This design was run with a modified .lib file in place of the original IHP SG13G2 PDK's. Gate delays, capacitances and power were changed (see the excerpt below), so these are not the results of the original IHP SG13G2. The PDK's .lef, .gds and wire RC files are unchanged.

`config.mk`:
```
export PLATFORM = ihp-sg13g2
export DESIGN_NAME = sequenciador_decodificador
export DESIGN_NICKNAME = d
export VERILOG_FILES = /design/src/rtl/sequenciador_decodificador.sv
export SDC_FILE = /design/constraint.sdc
export NUM_CORES = 1
export LEC_CHECK = 0
export ABC_AREA = 1
export BUFFER_PORTS_ARGS = -buffer_cell sg13g2_buf_2
export CAP_MARGIN = 20
export CORE_MARGIN = 20
export CORE_UTILIZATION = 35
export CTS_BUF_LIST = sg13g2_buf_8
export CTS_CLUSTER_SIZE = 8
export DETAILED_ROUTE_END_ITERATION = 10
export HOLD_SLACK_MARGIN = 0.1
export LIB_FILES = /design/modified/sg13g2_stdcell_typ_1p20V_25C.lib
export PLACE_DENSITY_LB_ADDON = 0.2
export SLEW_MARGIN = 20
export SYNTH_ARGS = -nofsm -noshare
export SYNTH_HDL_FRONTEND = slang
export SYNTH_SLANG_ARGS = --single-unit
```
`constraint.sdc`:
```
create_clock -name clk -period 2.52 [get_ports clk]
set_input_delay 0.126 -clock clk [delete_from_list [all_inputs] [get_ports clk]]
set_output_delay 0.126 -clock clk [all_outputs]
set_load 0.05 [all_outputs]
```
`src/rtl/sequenciador_decodificador.sv`:
```
// Session controller for the 7-bit symbol decoder: buffers symbols in a small FIFO,
// clears the decoder, strobes one symbol at a time and classifies the decoder state.
module sequenciador_decodificador #(
  parameter int DEPTH    = 4,
  parameter int TIMEOUT  = 16,
  parameter int MAX_SYMS = 12
) (
  input  logic       clk,
  input  logic       Reset,
  input  logic       start,
  input  logic       in_valid,
  input  logic [6:0] in_data,
  output logic       in_ready,
  output logic [6:0] dec_entrada,
  output logic       dec_controle,
  output logic       dec_reset,
  input  logic [3:0] dec_saida,
  output logic       busy,
  output logic       done,
  output logic [1:0] result,
  output logic [3:0] sym_count
);

  localparam int AW = $clog2(DEPTH);
  localparam int TW = $clog2(TIMEOUT);

  localparam logic [1:0] RES_TIMEOUT = 2'b00;
  localparam logic [1:0] RES_A       = 2'b01;
  localparam logic [1:0] RES_B       = 2'b10;
  localparam logic [1:0] RES_ERROR   = 2'b11;

  typedef enum logic [2:0] {
    S_IDLE, S_CLEAR, S_ISSUE, S_WAIT, S_CHECK, S_DONE
  } state_t;

  state_t        state;
  logic [6:0]    mem [DEPTH];
  logic [AW-1:0] wr_ptr, rd_ptr;
  logic [AW:0]   count;
  logic [TW-1:0] timer;
  logic          full, empty, push, pop;
  logic [3:0]    sym_count_next;
  logic          check_end;
  logic [1:0]    check_code;

  assign full     = (count == (AW+1)'(DEPTH));
  assign empty    = (count == '0);
  assign in_ready = !full && (state != S_CLEAR);
  assign push     = in_valid && in_ready;
  assign pop      = (state == S_ISSUE) && !empty;

  assign sym_count_next = sym_count + 4'd1;

  // Accept/error codes win over the length limit.
  always_comb begin
    // NOTE: every output of a combinational block gets a default first, so no path can infer a latch.
    check_end  = 1'b1;
    check_code = RES_ERROR;
    case (dec_saida)
      4'b1000: check_code = RES_ERROR;
      4'b1001: check_code = RES_A;
      4'b1010: check_code = RES_B;
      default: check_end  = (sym_count_next == 4'(MAX_SYMS));
    endcase
  end

  // NOTE: storage has no reset; count alone decides which entries hold valid data.
  always_ff @(posedge clk) begin
    if (push) mem[wr_ptr] <= in_data;
  end

  always_ff @(posedge clk or negedge Reset) begin
    if (!Reset) begin
      wr_ptr <= '0;
      rd_ptr <= '0;
      count  <= '0;
    end else if (state == S_CLEAR) begin
      wr_ptr <= '0;
      rd_ptr <= '0;
      count  <= '0;
    end else begin
      if (push) wr_ptr <= wr_ptr + 1'b1;
      if (pop)  rd_ptr <= rd_ptr + 1'b1;
      case ({push, pop})
        2'b10:   count <= count + 1'b1;
        2'b01:   count <= count - 1'b1;
        default: count <= count;
      endcase
    end
  end

  always_ff @(posedge clk or negedge Reset) begin
    if (!Reset) begin
      state        <= S_IDLE;
      dec_reset    <= 1'b1;
      dec_controle <= 1'b0;
      dec_entrada  <= '0;
      busy         <= 1'b0;
      done         <= 1'b0;
      result       <= RES_TIMEOUT;
      sym_count    <= '0;
      timer        <= '0;
    end else begin
      // NOTE: state registers use non-blocking assignments so every read sees the pre-edge value.
      dec_controle <= 1'b0;
      done         <= 1'b0;
      case (state)
        S_IDLE: begin
          dec_reset <= 1'b0;
          if (start) begin
            state     <= S_CLEAR;
            dec_reset <= 1'b1;
            busy      <= 1'b1;
            result    <= RES_TIMEOUT;
            sym_count <= '0;
            timer     <= '0;
          end
        end
        S_CLEAR: begin
          state     <= S_ISSUE;
          dec_reset <= 1'b0;
        end
        S_ISSUE: begin
          if (!empty) begin
            dec_entrada  <= mem[rd_ptr];
            dec_controle <= 1'b1;
            timer        <= '0;
            state        <= S_WAIT;
          end else if (timer == TW'(TIMEOUT - 1)) begin
            state  <= S_DONE;
            done   <= 1'b1;
            busy   <= 1'b0;
            result <= RES_TIMEOUT;
          end else begin
            timer <= timer + 1'b1;
          end
        end
        S_WAIT: state <= S_CHECK;
        S_CHECK: begin
          sym_count <= sym_count_next;
          if (check_end) begin
            state  <= S_DONE;
            done   <= 1'b1;
            busy   <= 1'b0;
            result <= check_code;
          end else begin
            state <= S_ISSUE;
          end
        end
        S_DONE:  state <= S_IDLE;
        default: state <= S_IDLE;
      endcase
    end
  end

endmodule

```
`ihp-sg13g2_excerpts/config.mk`:
```
# Excerpt of ihp-sg13g2/config.mk
# A value set with ?= is a default, which the design's own settings replace.
export DONT_USE_CELLS += \
sg13g2_lgcp_1 \
sg13g2_sighold \
sg13g2_slgcp_1 \
sg13g2_dfrbp_2
export IO_PLACER_V ?= Metal2
export IO_PLACER_H ?= Metal3
export CORE_MARGIN ?= 17.5
export PLACE_DENSITY ?= 0.65
export MIN_ROUTING_LAYER    ?= Metal2
export MAX_ROUTING_LAYER    ?= Metal5
```
`ihp-sg13g2_excerpts/tech.lef`:
```
# Excerpt of ihp-sg13g2/lef/sg13g2_tech.lef
LAYER Metal2
  TYPE ROUTING ;
  DIRECTION VERTICAL ;
  PITCH 0.48 ;
  WIDTH 0.20 ;
END Metal2
LAYER Metal3
  TYPE ROUTING ;
  DIRECTION HORIZONTAL ;
  PITCH 0.42 ;
  WIDTH 0.20 ;
END Metal3
LAYER Metal4
  TYPE ROUTING ;
  DIRECTION VERTICAL ;
  PITCH 0.48 ;
  WIDTH 0.20 ;
END Metal4
LAYER Metal5
  TYPE ROUTING ;
  DIRECTION HORIZONTAL ;
  PITCH 0.42 ;
  WIDTH 0.20 ;
END Metal5
# Excerpt of ihp-sg13g2/lef/sg13g2_stdcell.lef
SITE CoreSite
  CLASS CORE ;
  SIZE 0.48 BY 3.78 ;
END CoreSite
```
`ihp-sg13g2_excerpts/setRC.tcl`:
```
# Excerpt of ihp-sg13g2/setRC.tcl
# kohm/um and pF/um, for estimates until the routed wires are extracted.
set_layer_rc -layer Metal2 -resistance 2.53519E-03 -capacitance 1.69121E-04
set_layer_rc -layer Metal3 -resistance 1.54329E-03 -capacitance 1.82832E-04
set_layer_rc -layer Metal4 -resistance 6.31424E-04 -capacitance 1.66454E-04
set_layer_rc -layer Metal5 -resistance 6.84051E-04 -capacitance 8.57431E-05
set_wire_rc -signal -resistance 2.07259E-03 -capacitance 1.73072E-04
set_wire_rc -clock -resistance 2.48603E-03 -capacitance 1.44812E-04
```
`ihp-sg13g2_excerpts/modified/cells.lib`:
```
/* modified .lib (not the original values) */
/* Excerpt of the modified library that the flow read. It holds, for a selection of cell families,
   the type with the most total area after synthesis (run 1). Some cells of the worst setup path
   after synthesis (run 1) are included. Delay tables are given for some arcs of that path, cut to
   the rows and columns near its slews and loads. Further tables are examples, with their first few
   index points only. Other cells, attributes and tables are omitted. */
/* /design/modified/sg13g2_stdcell_typ_1p20V_25C.lib (modified) */
library (sg13g2_stdcell_typ_1p20V_25C) {
  delay_model : table_lookup;
  capacitive_load_unit (1,pf);
  leakage_power_unit : "1pW";
  time_unit : "1ns";
  voltage_unit : "1V";
  nom_voltage : 1.2;
  power_lut_template (POWER_7x7ds1) {
    variable_1 : input_transition_time;
    variable_2 : total_output_net_capacitance;
  }
  lu_table_template (TIMING_DELAY_7x7ds1) {
    variable_1 : input_net_transition;
    variable_2 : total_output_net_capacitance;
  }
  power_lut_template (passive_POWER_7x1ds1) {
    variable_1 : input_transition_time;
  }
  cell (sg13g2_a21oi_1) {
    area : 9.072;
    cell_leakage_power : 83.5682;
    pin (Y) {
      direction : "output";
      function : "!((A1*A2)+B1)";
      timing () {
        related_pin : "A1";
        timing_sense : negative_unate;
        timing_type : combinational;
        cell_rise (TIMING_DELAY_7x7ds1) {
          index_1 ("0.0186, 0.0966");
          index_2 ("0.001, 0.0234, 0.039");
          values ( \
            "0.0623906, 0.237675, 0.357419", \
            "0.0966216, 0.280845, 0.401153" \
          );
        }
      }
      internal_power () {
        related_pin : "B1";
        rise_power (POWER_7x7ds1) {
          index_1 ("0.0186, 0.0966, 0.174");
          index_2 ("0.001, 0.0234, 0.039");
          values ( \
            "0.00187406, 0.00224798, 0.00221348", \
            "0.00182439, 0.00204001, 0.00208015", \
            "0.00195308, 0.00197604, 0.00202576" \
          );
        }
      }
    }
    pin (A1) {
      direction : "input";
      capacitance : 0.00310434;
      rise_capacitance : 0.0030755;
      fall_capacitance : 0.00313318;
    }
    pin (A2) {
      direction : "input";
      capacitance : 0.00314097;
      rise_capacitance : 0.00318869;
      fall_capacitance : 0.00309325;
    }
    pin (B1) {
      direction : "input";
      capacitance : 0.00296464;
      rise_capacitance : 0.00303726;
      fall_capacitance : 0.00289202;
    }
  }
  cell (sg13g2_and3_1) {
    area : 12.7008;
    cell_leakage_power : 124.663;
    pin (X) {
      direction : "output";
      function : "(A*B*C)";
      timing () {
        related_pin : "A";
        timing_sense : positive_unate;
        timing_type : combinational;
        cell_rise (TIMING_DELAY_7x7ds1) {
          index_1 ("0.0186, 0.0966");
          index_2 ("0.001, 0.0234, 0.039");
          values ( \
            "0.122265, 0.225091, 0.284881", \
            "0.165512, 0.269032, 0.329214" \
          );
        }
      }
    }
    pin (A) {
      direction : "input";
      capacitance : 0.00256108;
      rise_capacitance : 0.00255389;
      fall_capacitance : 0.00256826;
    }
    pin (B) {
      direction : "input";
      capacitance : 0.00253955;
      rise_capacitance : 0.0025821;
      fall_capacitance : 0.00249701;
    }
    pin (C) {
      direction : "input";
      capacitance : 0.0025477;
      rise_capacitance : 0.00260238;
      fall_capacitance : 0.00249303;
    }
  }
  cell (sg13g2_buf_8) {
    area : 23.5872;
    cell_leakage_power : 637.275;
    pin (X) {
      direction : "output";
      function : "A";
      timing () {
        related_pin : "A";
        timing_sense : positive_unate;
        timing_type : combinational;
        cell_rise (TIMING_DELAY_7x7ds1) {
          index_1 ("0.0186, 0.0966");
          index_2 ("0.001, 0.1872");
          values ( \
            "0.0525182, 0.120988", \
            "0.0880578, 0.157633" \
          );
        }
      }
    }
    pin (A) {
      direction : "input";
      capacitance : 0.00882275;
      rise_capacitance : 0.00897012;
      fall_capacitance : 0.0086754;
    }
  }
  cell (sg13g2_dfrbpq_1) {
    area : 48.9888;
    cell_leakage_power : 520.726;
    pin (Q) {
      direction : "output";
      function : "IQ";
      timing () {
        related_pin : "CLK";
        timing_sense : non_unate;
        timing_type : rising_edge;
        cell_rise (TIMING_DELAY_7x7ds1) {
          index_1 ("0.0186, 0.0966");
          index_2 ("0.039, 0.0648");
          values ( \
            "0.368172, 0.468071", \
            "0.421356, 0.520758" \
          );
        }
      }
    }
    pin (CLK) {
      direction : "input";
      capacitance : 0.00268659;
      rise_capacitance : 0.00288027;
      fall_capacitance : 0.00246063;
      internal_power () {
        rise_power (passive_POWER_7x1ds1) {
          index_1 ("0.0186, 0.0966");
          values ( \
            "0.0118201, 0.0114067" \
          );
        }
      }
    }
    pin (D) {
      direction : "input";
      capacitance : 0.00137703;
      rise_capacitance : 0.00136724;
      fall_capacitance : 0.00138683;
    }
    pin (RESET_B) {
      direction : "input";
      capacitance : 0.00493406;
      rise_capacitance : 0.00494369;
      fall_capacitance : 0.00492603;
    }
    ff (IQ,IQN) {
      clear : "RESET_B'";
      clocked_on : "CLK";
      next_state : "D";
    }
  }
  cell (sg13g2_inv_1) {
    area : 5.4432;
    cell_leakage_power : 54.1828;
    pin (Y) {
      direction : "output";
      function : "!(A)";
      timing () {
        related_pin : "A";
        timing_sense : negative_unate;
        timing_type : combinational;
        cell_fall (TIMING_DELAY_7x7ds1) {
          index_1 ("0.0966, 0.174, 0.3294, 0.6408");
          index_2 ("0.001, 0.0234, 0.039");
          values ( \
            "0.0436526, 0.129635, 0.17103", \
            "0.0554475, 0.167085, 0.215789", \
            "0.0703649, 0.223124, 0.285954", \
            "0.0908229, 0.305901, 0.391032" \
          );
        }
      }
    }
    pin (A) {
      direction : "input";
      capacitance : 0.00312552;
      rise_capacitance : 0.00318193;
      fall_capacitance : 0.00306912;
    }
  }
  cell (sg13g2_nand2_1) {
    area : 7.2576;
    cell_leakage_power : 103.182;
    pin (Y) {
      direction : "output";
      function : "!(A*B)";
    }
    pin (A) {
      direction : "input";
      capacitance : 0.00285707;
      rise_capacitance : 0.00289836;
      fall_capacitance : 0.00281578;
    }
    pin (B) {
      direction : "input";
      capacitance : 0.00294834;
      rise_capacitance : 0.00306507;
      fall_capacitance : 0.0028316;
    }
  }
  cell (sg13g2_nand2_2) {
    area : 10.8864;
    pin (Y) {
      direction : "output";
      function : "!(A*B)";
      timing () {
        related_pin : "A";
        timing_sense : negative_unate;
        timing_type : combinational;
        cell_fall (TIMING_DELAY_7x7ds1) {
          index_1 ("0.0186, 0.0966");
          index_2 ("0.001, 0.0468");
          values ( \
            "0.0346988, 0.160609", \
            "0.0608302, 0.212356" \
          );
        }
      }
    }
    pin (A) {
      direction : "input";
      capacitance : 0.0055357;
      rise_capacitance : 0.00562738;
      fall_capacitance : 0.00544404;
    }
    pin (B) {
      direction : "input";
      capacitance : 0.005656;
      rise_capacitance : 0.00589279;
      fall_capacitance : 0.00541921;
    }
  }
  cell (sg13g2_nor2_1) {
    area : 7.2576;
    cell_leakage_power : 123.556;
    pin (Y) {
      direction : "output";
      function : "!(A+B)";
      internal_power () {
        related_pin : "B";
        rise_power (POWER_7x7ds1) {
          index_1 ("0.0186, 0.0966, 0.174");
          index_2 ("0.001, 0.0234");
          values ( \
            "0.00328496, 0.00389937", \
            "0.00316228, 0.00352688", \
            "0.00338889, 0.00349435" \
          );
        }
      }
    }
    pin (A) {
      direction : "input";
      capacitance : 0.00316231;
      rise_capacitance : 0.00313267;
      fall_capacitance : 0.00319195;
    }
    pin (B) {
      direction : "input";
      capacitance : 0.00303582;
      rise_capacitance : 0.00311248;
      fall_capacitance : 0.00295915;
    }
  }
  cell (sg13g2_nor4_1) {
    area : 10.8864;
    pin (Y) {
      direction : "output";
      function : "!(A+B+C+D)";
      timing () {
        related_pin : "B";
        timing_sense : negative_unate;
        timing_type : combinational;
        cell_rise (TIMING_DELAY_7x7ds1) {
          index_1 ("0.0186, 0.0966");
          index_2 ("0.001, 0.0234");
          values ( \
            "0.118741, 0.404263", \
            "0.145557, 0.432394" \
          );
        }
      }
    }
    pin (A) {
      direction : "input";
      capacitance : 0.00310622;
      rise_capacitance : 0.0030705;
      fall_capacitance : 0.00314193;
    }
    pin (B) {
      direction : "input";
      capacitance : 0.00312312;
      rise_capacitance : 0.00311362;
      fall_capacitance : 0.0031326;
    }
    pin (C) {
      direction : "input";
      capacitance : 0.00309122;
      rise_capacitance : 0.00310562;
      fall_capacitance : 0.00307682;
    }
    pin (D) {
      direction : "input";
      capacitance : 0.00294589;
      rise_capacitance : 0.00304144;
      fall_capacitance : 0.00285036;
    }
  }
  cell (sg13g2_o21ai_1) {
    area : 9.072;
    cell_leakage_power : 181.095;
    pin (Y) {
      direction : "output";
      function : "!((A1+A2)*B1)";
      timing () {
        related_pin : "A2";
        timing_sense : negative_unate;
        timing_type : combinational;
        cell_rise (TIMING_DELAY_7x7ds1) {
          index_1 ("0.0186, 0.0966");
          index_2 ("0.001, 0.0234");
          values ( \
            "0.101177, 0.37431", \
            "0.152063, 0.435946" \
          );
        }
      }
    }
    pin (A1) {
      direction : "input";
      capacitance : 0.00276467;
      rise_capacitance : 0.00284063;
      fall_capacitance : 0.00268871;
    }
    pin (A2) {
      direction : "input";
      capacitance : 0.00273929;
      rise_capacitance : 0.00289258;
      fall_capacitance : 0.002586;
    }
    pin (B1) {
      direction : "input";
      capacitance : 0.0026319;
      rise_capacitance : 0.00270569;
      fall_capacitance : 0.0025581;
    }
  }
  cell (sg13g2_tiehi) {
    area : 7.2576;
    cell_leakage_power : 49.3562;
    pin (L_HI) {
      direction : "output";
      function : "1";
    }
  }
  cell (sg13g2_xnor2_1) {
    area : 14.5152;
    cell_leakage_power : 200.61;
    pin (Y) {
      direction : "output";
      function : "!(A^B)";
      timing () {
        related_pin : "A";
        timing_sense : non_unate;
        timing_type : combinational;
        cell_rise (TIMING_DELAY_7x7ds1) {
          index_1 ("0.0186, 0.0966, 0.174");
          index_2 ("0.001, 0.0234, 0.039");
          values ( \
            "0.0609236, 0.208785, 0.309509", \
            "0.0917703, 0.244813, 0.345944", \
            "0.110933, 0.275931, 0.377936" \
          );
        }
      }
    }
    pin (A) {
      direction : "input";
      capacitance : 0.0059591;
      rise_capacitance : 0.00599428;
      fall_capacitance : 0.00592392;
    }
    pin (B) {
      direction : "input";
      capacitance : 0.00539361;
      rise_capacitance : 0.00541619;
      fall_capacitance : 0.00537103;
    }
  }
}
```
Results with the modified .lib:
# Use of the excerpt's cells after synthesis (run 1)
# synth_cell_usage
lib_cell	count	total_area_um2
dfrbpq_1	59	2890.3
a21oi_1	66	598.8
nor2_1	54	391.9
inv_1	56	304.8
o21ai_1	20	181.4
buf_8	4	94.3
nand2_1	11	79.8
nand2_2	3	32.7
xnor2_1	1	14.5
and3_1	1	12.7
nor4_1	1	10.9
tiehi	1	7.3
other types (15)	49	542.5
all cells	326	5162.0

# Slew, load and delay along the worst setup path after synthesis (run 1)
# Ideal clock, no wire load.
# synth_launch
path_kind	reg2reg
launch_clk_at_ns	0.0000
# synth_arcs
lib_cell	arc	edges	input_transition_ns	load_cap_pF	arc_delay_ns	t_out_ns
dfrbpq_1	CLK->Q	rise->rise	0.0000	0.0562	0.4224	0.4224
inv_1	A->Y	rise->fall	0.3263	0.0095	0.1274	0.5498
nor4_1	B->Y	fall->rise	0.0960	0.0062	0.2119	0.7617
nor3_1	A->Y	rise->fall	0.1889	0.0031	0.0941	0.8558
inv_1	A->Y	fall->rise	0.0610	0.0085	0.0625	0.9184
nand2_2	A->Y	rise->fall	0.0549	0.0136	0.0848	1.0032
o21ai_1	A2->Y	fall->rise	0.0760	0.0014	0.1433	1.1464
# synth_capture
t_arrival_ns	1.1464
t_required_ns	2.3216
path_slack_ns	1.1752

Results with the modified .lib:
==> results of run 1 <==
==> worst min path at each step <==
stage / endpoint / slack, ps / cells past startpoint / startpoint
after CTS: result[1] / 150 / 1 / Reset
after global placement: result[1] / 370 / 1 / Reset
final: result[1] / 160 / 1 / Reset
after detailed placement: result[1] / 370 / 1 / Reset
after floorplan: busy / 260 / 0 / Reset
after global routing: result[1] / 130 / 1 / Reset
==> routing by layer <==
layer	global-route usage [%]	part of all wire (%)	vias up
Metal5	0	0	-
Metal4	0	0.29	0
Metal3	8.176	47	8
Metal2	11.65	53	1038
Metal1	-	-	1243
==> metrics by stage <==
step | utilization (%) | std cells
floorplan | - | 353
global placement | 39.71 | 392
detailed placement | 39.71 | 392
CTS | 42.73 | 414
global route | 42.73 | 414
finish | 42.73 | 414
==> final cells by class <==
| type | instances | share of cell area, % |
|---|---|---|
| repair buffers | 48 | 6.711 |
| clock inverters | 5 | 0.4494 |
| multi-input cells | 198 | 29.63 |
| clock buffers | 17 | 6.621 |
| inverters | 59 | 5.512 |
| tie cells | 28 | 3.355 |
| flip-flops and latches | 59 | 47.72 |
==> sequential cells by signal (all words and copies together) (netlist names) <==
signal        flops
done              1
mem              28
busy              1
result            2
timer             4
count             3
state             3
dec_reset         1
dec_controle      1
rd_ptr            2
wr_ptr            2
dec_entrada       7
sym_count         4
==> kinds of logic (layout without fill, tap and decap cells) <==
| family | after synthesis | count (layout) | synth area share (%) |
|---|---|---|---|
| DFF | 59 | 59 | 55.99 |
| xor gates and xnor gates | 1 | 1 | 0.2812 |
| buffers and inverters | 68 | 129 | 9.104 |
| other | 1 | 28 | 0.1406 |
| and+or+nand+nor | 98 | 98 | 16.03 |
| AOI/OAI and AO/OA | 99 | 99 | 18.45 |
==> where the power goes <==
group,switching [mW],internal [mW],total [mW]
Clock,0.269,0.447,0.717
Combinational,0.729,0.395,1.12
Sequential,0.155,1.98,2.13
Total,1.15,2.82,3.97
==> cell usage in the layout, fill, tap and decap left out, drive strengths merged <==
master / n
o21ai: 20
inv: 64
nand2b: 2
nor2b: 2
a21o: 9
nor4: 1
buf: 65
nand2: 14
nor2: 59
dfrbpq: 59
nor3: 15
nand4: 2
tiehi: 28
and3: 1
xnor2: 1
a221oi: 1
a21oi: 69
nand3: 2
==> results.sh, run 1 <==
export IMPL_outcome="finished with violations"
export IMPL_failed_checks="max-fanout violations"
export IMPL_ir_drop_mv=4.385
export IMPL_grt_antenna_before_repair=0
export IMPL_post_cts_setup_buffer_count=0
export IMPL_layout_cell_area_non_filler_um2=6056
export IMPL_grt_usage_pct=4.859
export IMPL_finalSetupViolations=0
export IMPL_timing_rr_start="state[2]"
export IMPL_drv_slew=0
export IMPL_metal3_length_um=4050
export IMPL_num_vias=2289
export IMPL_yosys_area_top_type_share_pct=55.99
export IMPL_worst_ep_required_time_ps=2550
export IMPL_cp_max_fo=8
export IMPL_critPathCapture="mem[3][5]"
export IMPL_reg2reg_to="mem[3][5]"
export IMPL_worst_slew_pin_slew_ps=288.6
export IMPL_clkLatencyLatePin_ps=210
export IMPL_yosysTopAreaCell="dfrbpq_1"
export IMPL_gp_routability_congestion=0.4842
export IMPL_slew_headroom_pct=88.49
export IMPL_global_route_overflow_total=0
export IMPL_fanout_violations=1
export IMPL_area_growth_synth_to_final_pct=17.33
export IMPL_path_delay_family="simple AND/OR/NAND/NOR gates"
export IMPL_postCtsResizedCells=0
export IMPL_clock_tree_root_cell="buf_8"
export IMPL_multiInputGateArea_um2=1794
export IMPL_fin_tns_setup_ps=0
export IMPL_avgViaCountPerCell=5.529
export IMPL_avgSynthCellArea_um2=15.83
export IMPL_wire_length_of_the_first_global_routing_pass_um=14050
export IMPL_initial_core_util_pct=36.42
export IMPL_well_taps=0
export IMPL_timing_clock_skew_ps=3.906
export IMPL_power_static_leakage_nw=467.3
export IMPL_worst_r2r_setup_slack_ps=850
export IMPL_drt_first_iter_violations=74
export IMPL_chipWidth_um=161.4
export IMPL_setup_worst_path_end_class="register"
export IMPL_core_area_um2=14170
export IMPL_total_power_mw=3.971
export IMPL_cts_htree_levels=4
export IMPL_cells_on_worst_reg2reg_path=8
export IMPL_wirelength_um=8600
export IMPL_sequence_of_cells_on_the_critical_path="nor3_2 > nor3_2 > inv_2 > nor3_2 > buf_1 > buf_1 > nor2_1 > a21oi_2"
export IMPL_synth_area_leaders="dfrbpq_1, a21oi_1, nor2_1"
export IMPL_detailed_place_area_um2=5628
export IMPL_cp_arrival_ps=1700
export IMPL_synthesis_area_um2=5162
export IMPL_worst_hold_path_type="input pin to async pin"
export IMPL_synth_top_cells_by_count="a21oi_1, dfrbpq_1, inv_1, nor2_1, o21ai_1"
export IMPL_cts_hold_buffers_added=0
export IMPL_total_number_of_yosys_warnings=1
export IMPL_tritoncts="built"
export IMPL_synth_lib_cells_used_distinct=27
export IMPL_critical_path_slowest_cell="dfrbpq_1"
export IMPL_power_per_cell_area_nw_per_um2=655.6
export IMPL_synth_seq_cells=59
export IMPL_clk_pin_slew_ps=30
export IMPL_achievable_frequency_mhz=600.0
export IMPL_filler_cell_count=884
export IMPL_post_syn_instances=326
export IMPL_grt_pass1_vias=2427
export IMPL_first_pass_iters=4
export IMPL_ant_nets=0
export IMPL_area_sequential_um2=2890
export IMPL_nNetsFinal=426
export IMPL_place_ws_ps=863.7
export IMPL_grt_max_degree=17
export IMPL_path_buf_inv=3
export IMPL_placement_rows=31
export IMPL_drive_gt1_share_pct=16.43
export IMPL_postLayoutSetupSlackWorst_ps=853.4
export IMPL_number_of_ports_placed_on_the_die_boundary=33
export IMPL_wire_per_inst_um=20.77
export IMPL_timing_hold_violations_final=0
export IMPL_metal4RoutedLength_um=25
export IMPL_dp_hpwl_um=6633
export IMPL_cts_sinks=59
export IMPL_cts_path_max_buffers=2
export IMPL_cts_buffers=17
export IMPL_detail_route_drc_violations=0
export IMPL_ys_seq_area_share_pct=55.99
export IMPL_antenna_fix_cells=0
export IMPL_timing_critical_path_from="state[2]"
export IMPL_area_of_the_die_um2=26060
export IMPL_wl_metal2_um=4524
export IMPL_min_period_ps=1667
export IMPL_timing_max_cap_violations=0
export IMPL_cp_num_cells=8
export IMPL_io_buffer_count=32
export IMPL_die_h_um=161.4
export IMPL_whs_ps=156.0
export IMPL_critical_path_top_cell_by_count="nor3_2"
export IMPL_setup_repair_after_global_routing_missed_its_margin="no"
export IMPL_post_synth_top_count_cell="a21oi_1"
export IMPL_fin_crit_sh_pct=66.13
export IMPL_criticalPathCategory="register to register"
export IMPL_cpPeakStageDelay_ps=340
export IMPL_critical_path_startpoint_type="register"
export IMPL_synthFlopType="dfrbpq_1"
Power figures use the tool's default switching activity.
==> run 2: changes to the inputs <==
--- a/config.mk
+++ b/config.mk
@@ -5,7 +5,7 @@
 export SDC_FILE = /design/constraint.sdc
 export NUM_CORES = 1
 export LEC_CHECK = 0
-export ABC_AREA = 1
+export ABC_AREA = 0
 export BUFFER_PORTS_ARGS = -buffer_cell sg13g2_buf_2
 export CAP_MARGIN = 20
 export CORE_MARGIN = 20
==> constraint.sdc (replaced) <==
create_clock -name clk -period 1.5 [get_ports clk]
set_input_delay 0.075 -clock clk [delete_from_list [all_inputs] [get_ports clk]]
set_output_delay 0.075 -clock clk [all_outputs]
set_load 0.05 [all_outputs]
Results with the modified .lib:
==> run 2 against run 1 <==
The run still ends with max-fanout violations unresolved. Sequential share of layout area decreased by 0.67 points. Register-to-register slack got worse by 760 ps. Clock power increased by 76%. Flip-flop and latch count unchanged. Cell count decreased by 16%. Design area increased by 1.7%. Combinational power increased by 71%. Area after synthesis decreased by 2.2%. Largest cell class unchanged.
==> results.sh, run 2 <==
export IMPL_initial_core_util_pct=36.04
export IMPL_first_pass_iters=4
export IMPL_grt_usage_pct=4.662
export IMPL_area_growth_synth_to_final_pct=22.00
export IMPL_cts_sinks=59
export IMPL_number_of_ports_placed_on_the_die_boundary=33
export IMPL_largest_reg_by_ff_count="mem"
export IMPL_filler_cell_count=835
export IMPL_min_period_ps=1407
export IMPL_synth_lib_cells_used_distinct=30
export IMPL_power_static_leakage_nw=457.1
export IMPL_detailed_place_area_um2=5625
export IMPL_io_buffer_count=32
export IMPL_placement_rows=31
export IMPL_detail_route_drc_violations=0
export IMPL_wire_per_inst_um=23.91
export IMPL_nNetsFinal=349
export IMPL_antenna_fix_cells=0
export IMPL_power_per_cell_area_nw_per_um2=1092
export IMPL_synth_seq_cells=59
export IMPL_fanout_violations=1
export IMPL_worst_ep_required_time_ps=1540
export IMPL_critical_path_startpoint_type="register"
export IMPL_sequence_of_cells_on_the_critical_path="nor2b_2 > a22oi_1 > nand3_1 > nand2b_1 > buf_2 > mux2_1"
export IMPL_grt_antenna_before_repair=0
export IMPL_wire_length_of_the_first_global_routing_pass_um=13310
export IMPL_cts_buffers=17
export IMPL_clockPowerShare_pct=18.8
export IMPL_synthesis_area_um2=5048
export IMPL_worst_hold_path_type="input pin to async pin"
export IMPL_ys_seq_area_share_pct=57.27
export IMPL_dp_hpwl_um=6251
export IMPL_timing_hold_violations_final=0
export IMPL_clk_pin_slew_ps=30
export IMPL_synth_simple_area_share_pct=10.86
export IMPL_yosys_area_top_type_share_pct=57.27
export IMPL_multiInputGateArea_um2=1949
export IMPL_criticalPathCategory="register to register"
export IMPL_cp_arrival_ps=1440
export IMPL_grt_pass1_vias=2132
export IMPL_global_route_overflow_total=0
export IMPL_largest_register_ffs=28
export IMPL_worst_slew_pin_slew_ps=247.7
export IMPL_layout_top_registers="mem x28, dec_entrada x7"
export IMPL_clkLatencyLatePin_ps=210
export IMPL_cp_max_fo=4
export IMPL_synth_compound_area_share_pct=7.613
export IMPL_post_synth_top_count_cell="dfrbpq_1"
export IMPL_synth_area_leaders="dfrbpq_1, mux2_1, mux4_1"
export IMPL_chipWidth_um=160.1
export IMPL_power_report_internal_total_mw=4.997
export IMPL_netSwitchingPower_mw=1.727
export IMPL_synth_area_mux_share_pct=18.94
export IMPL_die_h_um=160.1
export IMPL_avgViaCountPerCell=5.568
export IMPL_synth_top_cells_by_count="dfrbpq_1, mux2_1, inv_1, nor2_1, a21oi_1"
export IMPL_avgSynthCellArea_um2=21.39
export IMPL_core_area_um2=14010
export IMPL_failed_checks="max-fanout violations"
export IMPL_cts_htree_levels=4
export IMPL_area_of_the_die_um2=25630
export IMPL_fin_crit_sh_pct=93.79
export IMPL_yosys_area_share_xor_xnor_pct=1.150
export IMPL_slew_headroom_pct=90.12
export IMPL_wirelength_um=8297
export IMPL_ant_nets=0
export IMPL_achievable_frequency_mhz=710.8
export IMPL_cpPeakStageDelay_ps=260
export IMPL_seq_power_share_pct=52.8
export IMPL_well_taps=0
export IMPL_synthFlopType="dfrbpq_1"
export IMPL_post_syn_instances=236
export IMPL_tritoncts="built"
export IMPL_finalSetupViolations=0
export IMPL_critical_path_slowest_cell="dfrbpq_2"
export IMPL_power_share_switching_pct=25.69
export IMPL_grt_max_degree=17
export IMPL_layout_cell_area_non_filler_um2=6158
export IMPL_drv_slew=0
export IMPL_timing_clock_skew_ps=3.701
export IMPL_wl_metal2_um=4370
export IMPL_synth_comb_area_leader="multiplexers"
export IMPL_clock_tree_root_cell="buf_8"
export IMPL_ir_drop_mv=18.03
export IMPL_comb_power_share_pct=28.4
export IMPL_final_common_cell="dfrbpq_1"
export IMPL_cts_path_max_buffers=2
export IMPL_drive_gt1_share_pct=19.02
export IMPL_num_vias=1932
export IMPL_timing_max_cap_violations=0
export IMPL_drt_first_iter_violations=107
export IMPL_metal4RoutedLength_um=64
export IMPL_setup_worst_path_end_class="register"
export IMPL_utilization_pct=43.97
export IMPL_gp_routability_congestion=0.4962
export IMPL_area_sequential_um2=2898
export IMPL_outcome="finished with violations"
export IMPL_metal3_length_um=3853
export IMPL_final_cell_mix="dfrbpq_1, buf_2, mux2_1, inv_1, tiehi"
export IMPL_total_number_of_yosys_warnings=1
export IMPL_yosysTopAreaCell="dfrbpq_1"
export IMPL_cts_hold_buffers_added=0
## run 2: metrics by stage
stage          power [mW]  TNS [ps]  hold slack (ps)  setup slack [ps]  cells
2_1_floorplan       4.984     -7060            209.8            -315.1    263
3_3_place_gp        5.463         0            362.6             36.04    311
3_5_place_dp        5.477         0            359.7             55.16    311
4_1_cts             6.755         0            136.2             35.71    343
5_1_grt             7.064    -13.40            135.1            -10.21    347
6_report            6.724         0            138.2             93.11    347
## run 2: logic make-up (layout without fill, tap and decap cells)
group | Yosys count | after routing
compound gates | 38 | 38
xor+xnor | 4 | 4
buf+inv | 27 | 111
flops | 59 | 59
mux | 45 | 45
other cells | 1 | 28
simple gates | 62 | 62
## run 2: layer usage
layer / vias up / global-route usage, % / share of wire, %
Metal1: 1073 / - / -
Metal2: 837 / 11.05 / 53
Metal3: 20 / 7.945 / 46
Metal4: 2 / 0 / 0.77
Metal5: - / 0 / 0.096
## run 2: layout make-up
cell class | count | area share (%)
Tie cell | 28 | 3.300
Clock buffer | 17 | 6.511
Clock inverter | 15 | 1.326
Inverter | 14 | 1.237
Timing Repair Buffer | 65 | 8.928
Multi-Input combinational cell | 149 | 31.64
Sequential cell | 59 | 47.05
## run 2: critical path, delay by kind of cell (launching register included)
kind	cells	cell delay, ps
flops	1	260
compound gates	1	150
buf+inv	1	120
simple gates	3	480
mux	1	230
## run 2: power groups by stage
stage / Combinational, mW / Clock, mW / Sequential [mW]
after floorplan: 1.21 / 0 / 3.78
after global placement: 1.89 / 0 / 3.58
after detailed placement: 1.90 / 0 / 3.58
after CTS: 1.91 / 1.29 / 3.56
after global routing: 2.09 / 1.35 / 3.61
final: 1.91 / 1.26 / 3.55
## run 2: path summary, 6_finish.rpt
kind | from | endpoint | slack, ps | cells past startpoint
worst max-delay path | state[0] | mem[1][5] | 90 | 6
worst min-delay path | Reset | timer[3] | 140 | 1
worst max register to register | state[0] | mem[1][5] | 90 | 6
worst min register to register | result[0] | result[0] | 390 | 2
max in group asynchronous | Reset | state[1] | 1060 | 2
min in group clk | in_data[5] | mem[0][5] | 170 | 2
## run 2: timing repair
action	4_1_cts	5_1_grt
setup buffers	0	4
resized for setup	0	9
setup endpoints to repair	0	32
==> run 3: changes to the inputs <==
--- a/config.mk
+++ b/config.mk
@@ -6,13 +6,12 @@
 export NUM_CORES = 1
 export LEC_CHECK = 0
 export ABC_AREA = 0
-export BUFFER_PORTS_ARGS = -buffer_cell sg13g2_buf_2
-export CAP_MARGIN = 20
 export CORE_MARGIN = 20
-export CORE_UTILIZATION = 35
+export CORE_UTILIZATION = 57
 export CTS_BUF_LIST = sg13g2_buf_8
 export CTS_CLUSTER_SIZE = 8
 export DETAILED_ROUTE_END_ITERATION = 10
+export DONT_BUFFER_PORTS = 1
 export HOLD_SLACK_MARGIN = 0.1
 export LIB_FILES = /design/modified/sg13g2_stdcell_typ_1p20V_25C.lib
 export PLACE_DENSITY_LB_ADDON = 0.2
Results with the modified .lib:
==> run 3 against run 2 <==
Clock-buffer cell count unchanged. Highest routed layer is now Metal4. Core utilization grew 28 points. Critical path depth is the same. Global-route usage increased by 1.9 points. Cell count decreased by 2.6%. The flow still finishes with violations (max-fanout violations). Critical endpoint is now mem[1][1]. Worst hold slack got worse by 34 ps. Combinational power is 8% lower. Via count shrank 1.6%. Sequential power up 3%. Clock power hardly changed.
==> results.sh, run 3 (synthesis results as in run 2) <==
export IMPL_outcome="finished with violations"
export IMPL_failed_checks="max-fanout violations"
export IMPL_clkLatencyLatePin_ps=210
export IMPL_cp_arrival_ps=1460
export IMPL_layout_cell_area_non_filler_um2=6151
export IMPL_ant_nets=0
export IMPL_final_common_cell="dfrbpq_1"
export IMPL_final_cell_mix="dfrbpq_1, mux2_1, buf_1, inv_1, tiehi"
export IMPL_power_static_leakage_nw=171.3
export IMPL_reg2reg_to="mem[1][1]"
export IMPL_achievable_frequency_mhz=700.3
export IMPL_hold_path_depth=1
export IMPL_slew_headroom_pct=86.82
export IMPL_area_growth_synth_to_final_pct=21.85
export IMPL_cts_buffers=17
export IMPL_initial_core_util_pct=59.44
export IMPL_timing_max_cap_violations=0
export IMPL_drt_first_iter_violations=100
export IMPL_worst_ep_required_time_ps=1530
export IMPL_dpl_cell_count=286
export IMPL_cts_htree_levels=4
export IMPL_detail_route_drc_violations=0
export IMPL_cts_sinks=59
export IMPL_drive_gt1_share_pct=9.467
export IMPL_min_period_ps=1428
export IMPL_fin_crit_sh_pct=95.20
export IMPL_wire_length_of_the_first_global_routing_pass_um=12590
export IMPL_critical_path_startpoint_type="register"
export IMPL_die_h_um=134.1
export IMPL_clk_pin_slew_ps=20
export IMPL_largest_register_ffs=28
export IMPL_min_to="mem[2][1]"
export IMPL_finish_cell_count_without_fillers=338
export IMPL_cells_on_worst_reg2reg_path=6
export IMPL_detailed_place_area_um2=5401
export IMPL_wirelength_um=8158
export IMPL_timing_rr_start="state[0]"
export IMPL_grt_antenna_before_repair=0
export IMPL_dp_hpwl_um=5710
export IMPL_fanout_violations=1
export IMPL_placement_rows=24
export IMPL_ir_drop_mv=9.814
export IMPL_timing_hold_violations_final=0
export IMPL_largest_reg_by_ff_count="mem"
export IMPL_setup_repair_after_global_routing_missed_its_margin="yes"
export IMPL_tritoncts="built"
export IMPL_timing_clock_skew_ps=5.394
export IMPL_finalSetupViolations=0
export IMPL_drv_slew=0
export IMPL_grt_max_degree=32
export IMPL_hold_path_startpoint="in_data[1]"
export IMPL_worst_slew_pin_slew_ps=330.4
export IMPL_nNetsFinal=340
export IMPL_area_of_the_die_um2=17980
export IMPL_global_route_overflow_total=0
export IMPL_cp_max_fo=5
export IMPL_chipWidth_um=134.1
export IMPL_gp_routability_congestion=0.4840
export IMPL_grt_usage_pct=6.557
export IMPL_core_area_um2=8491
export IMPL_io_buffer_count=0
export IMPL_cts_path_max_buffers=2
export IMPL_avgViaCountPerCell=5.627
export IMPL_well_taps=0
export IMPL_clock_tree_root_cell="buf_8"
export IMPL_criticalPathCategory="register to register"
export IMPL_number_of_ports_placed_on_the_die_boundary=33
export IMPL_layout_top_registers="mem x28, dec_entrada x7"
export IMPL_num_vias=1902
export IMPL_grt_pass1_vias=1944
export IMPL_setup_worst_path_end_class="register"
export IMPL_worst_r2r_setup_slack_ps=70
export IMPL_sequence_of_cells_on_the_critical_path="nor2b_2 > a22oi_1 > nand3_1 > nand2b_1 > buf_2 > mux2_1"
export IMPL_power_per_cell_area_nw_per_um2=1082
export IMPL_first_pass_iters=4
export IMPL_cpPeakStageDelay_ps=260
export IMPL_filler_cell_count=369
export IMPL_antenna_fix_cells=0
export IMPL_critical_path_slowest_cell="dfrbpq_2"
export IMPL_wire_per_inst_um=24.14
export IMPL_worst_hold_path_type="input pin to register"
-- run 3: what timing repair did --
action                                 CTS  global route
cloned                                   0             0
gates resized for setup                  1             7
pin swaps                                0             2
hold buffers                            11             0
setup buffers                            0             4
setup endpoints to repair                1            29
endpoints found under the hold margin   59             0
-- run 3: worst max path at each step --
stage,depth (start not counted),from,endpoint
after floorplan,7,count[0],mem[1][0]
after global placement,6,state[0],mem[2][0]
after detailed placement,6,state[0],mem[1][0]
after CTS,6,state[0],mem[2][1]
after global routing,6,state[0],mem[1][3]
final,6,state[0],mem[1][1]
-- run 3: worst max-delay path, delay by kind of cell, from the launching register on --
family	cells	cell delay [ps]
muxes	1	230
DFF	1	260
buffers and inverters	1	120
and+or+nand+nor	3	480
AOI/OAI and AO/OA	1	150
-- run 3: layout make-up --
type | count | area, um2 | area share, %
multi-input combinational | 149 | 1949 | 31.68
sequential | 59 | 2894 | 47.05
timing repair buffer | 56 | 546.1 | 8.879
clock inverter | 15 | 81.65 | 1.327
clock buffer | 17 | 401.0 | 6.519
inverter | 14 | 76.20 | 1.239
tie | 28 | 203.2 | 3.304
-- run 3: report_power, final --
part | internal, mW | total, mW | switching (mW)
Clock | 0.778 | 1.25 | 0.477
Sequential | 3.32 | 3.64 | 0.324
Combinational | 0.853 | 1.76 | 0.908
-- run 3: through the flow --
step                setup WS [ps]  util, %  power (mW)  hold slack [ps]  TNS [ps]
finish                      72.04    72.44       6.657            104.1         0
global route               -69.15    72.44       6.963            100.4    -356.1
CTS                         20.23    71.43       6.678            102.2         0
detailed placement         -7.873    63.61       5.370            232.9    -7.873
global placement            44.68    63.61       5.325            228.8         0
floorplan                  -315.1        -       4.984            209.8     -7060
-- run 3: per-layer routing --
| layer | vias up | part of all wire [%] | global-route usage (%) | wire [um] |
|---|---|---|---|---|
| Metal5 | - | 0 | 0 | 0 |
| Metal4 | 0 | 2.0 | 0 | 164 |
| Metal1 | 1060 | - | - | - |
| Metal2 | 814 | 57 | 17.34 | 4663 |
| Metal3 | 28 | 41 | 9.853 | 3330 |
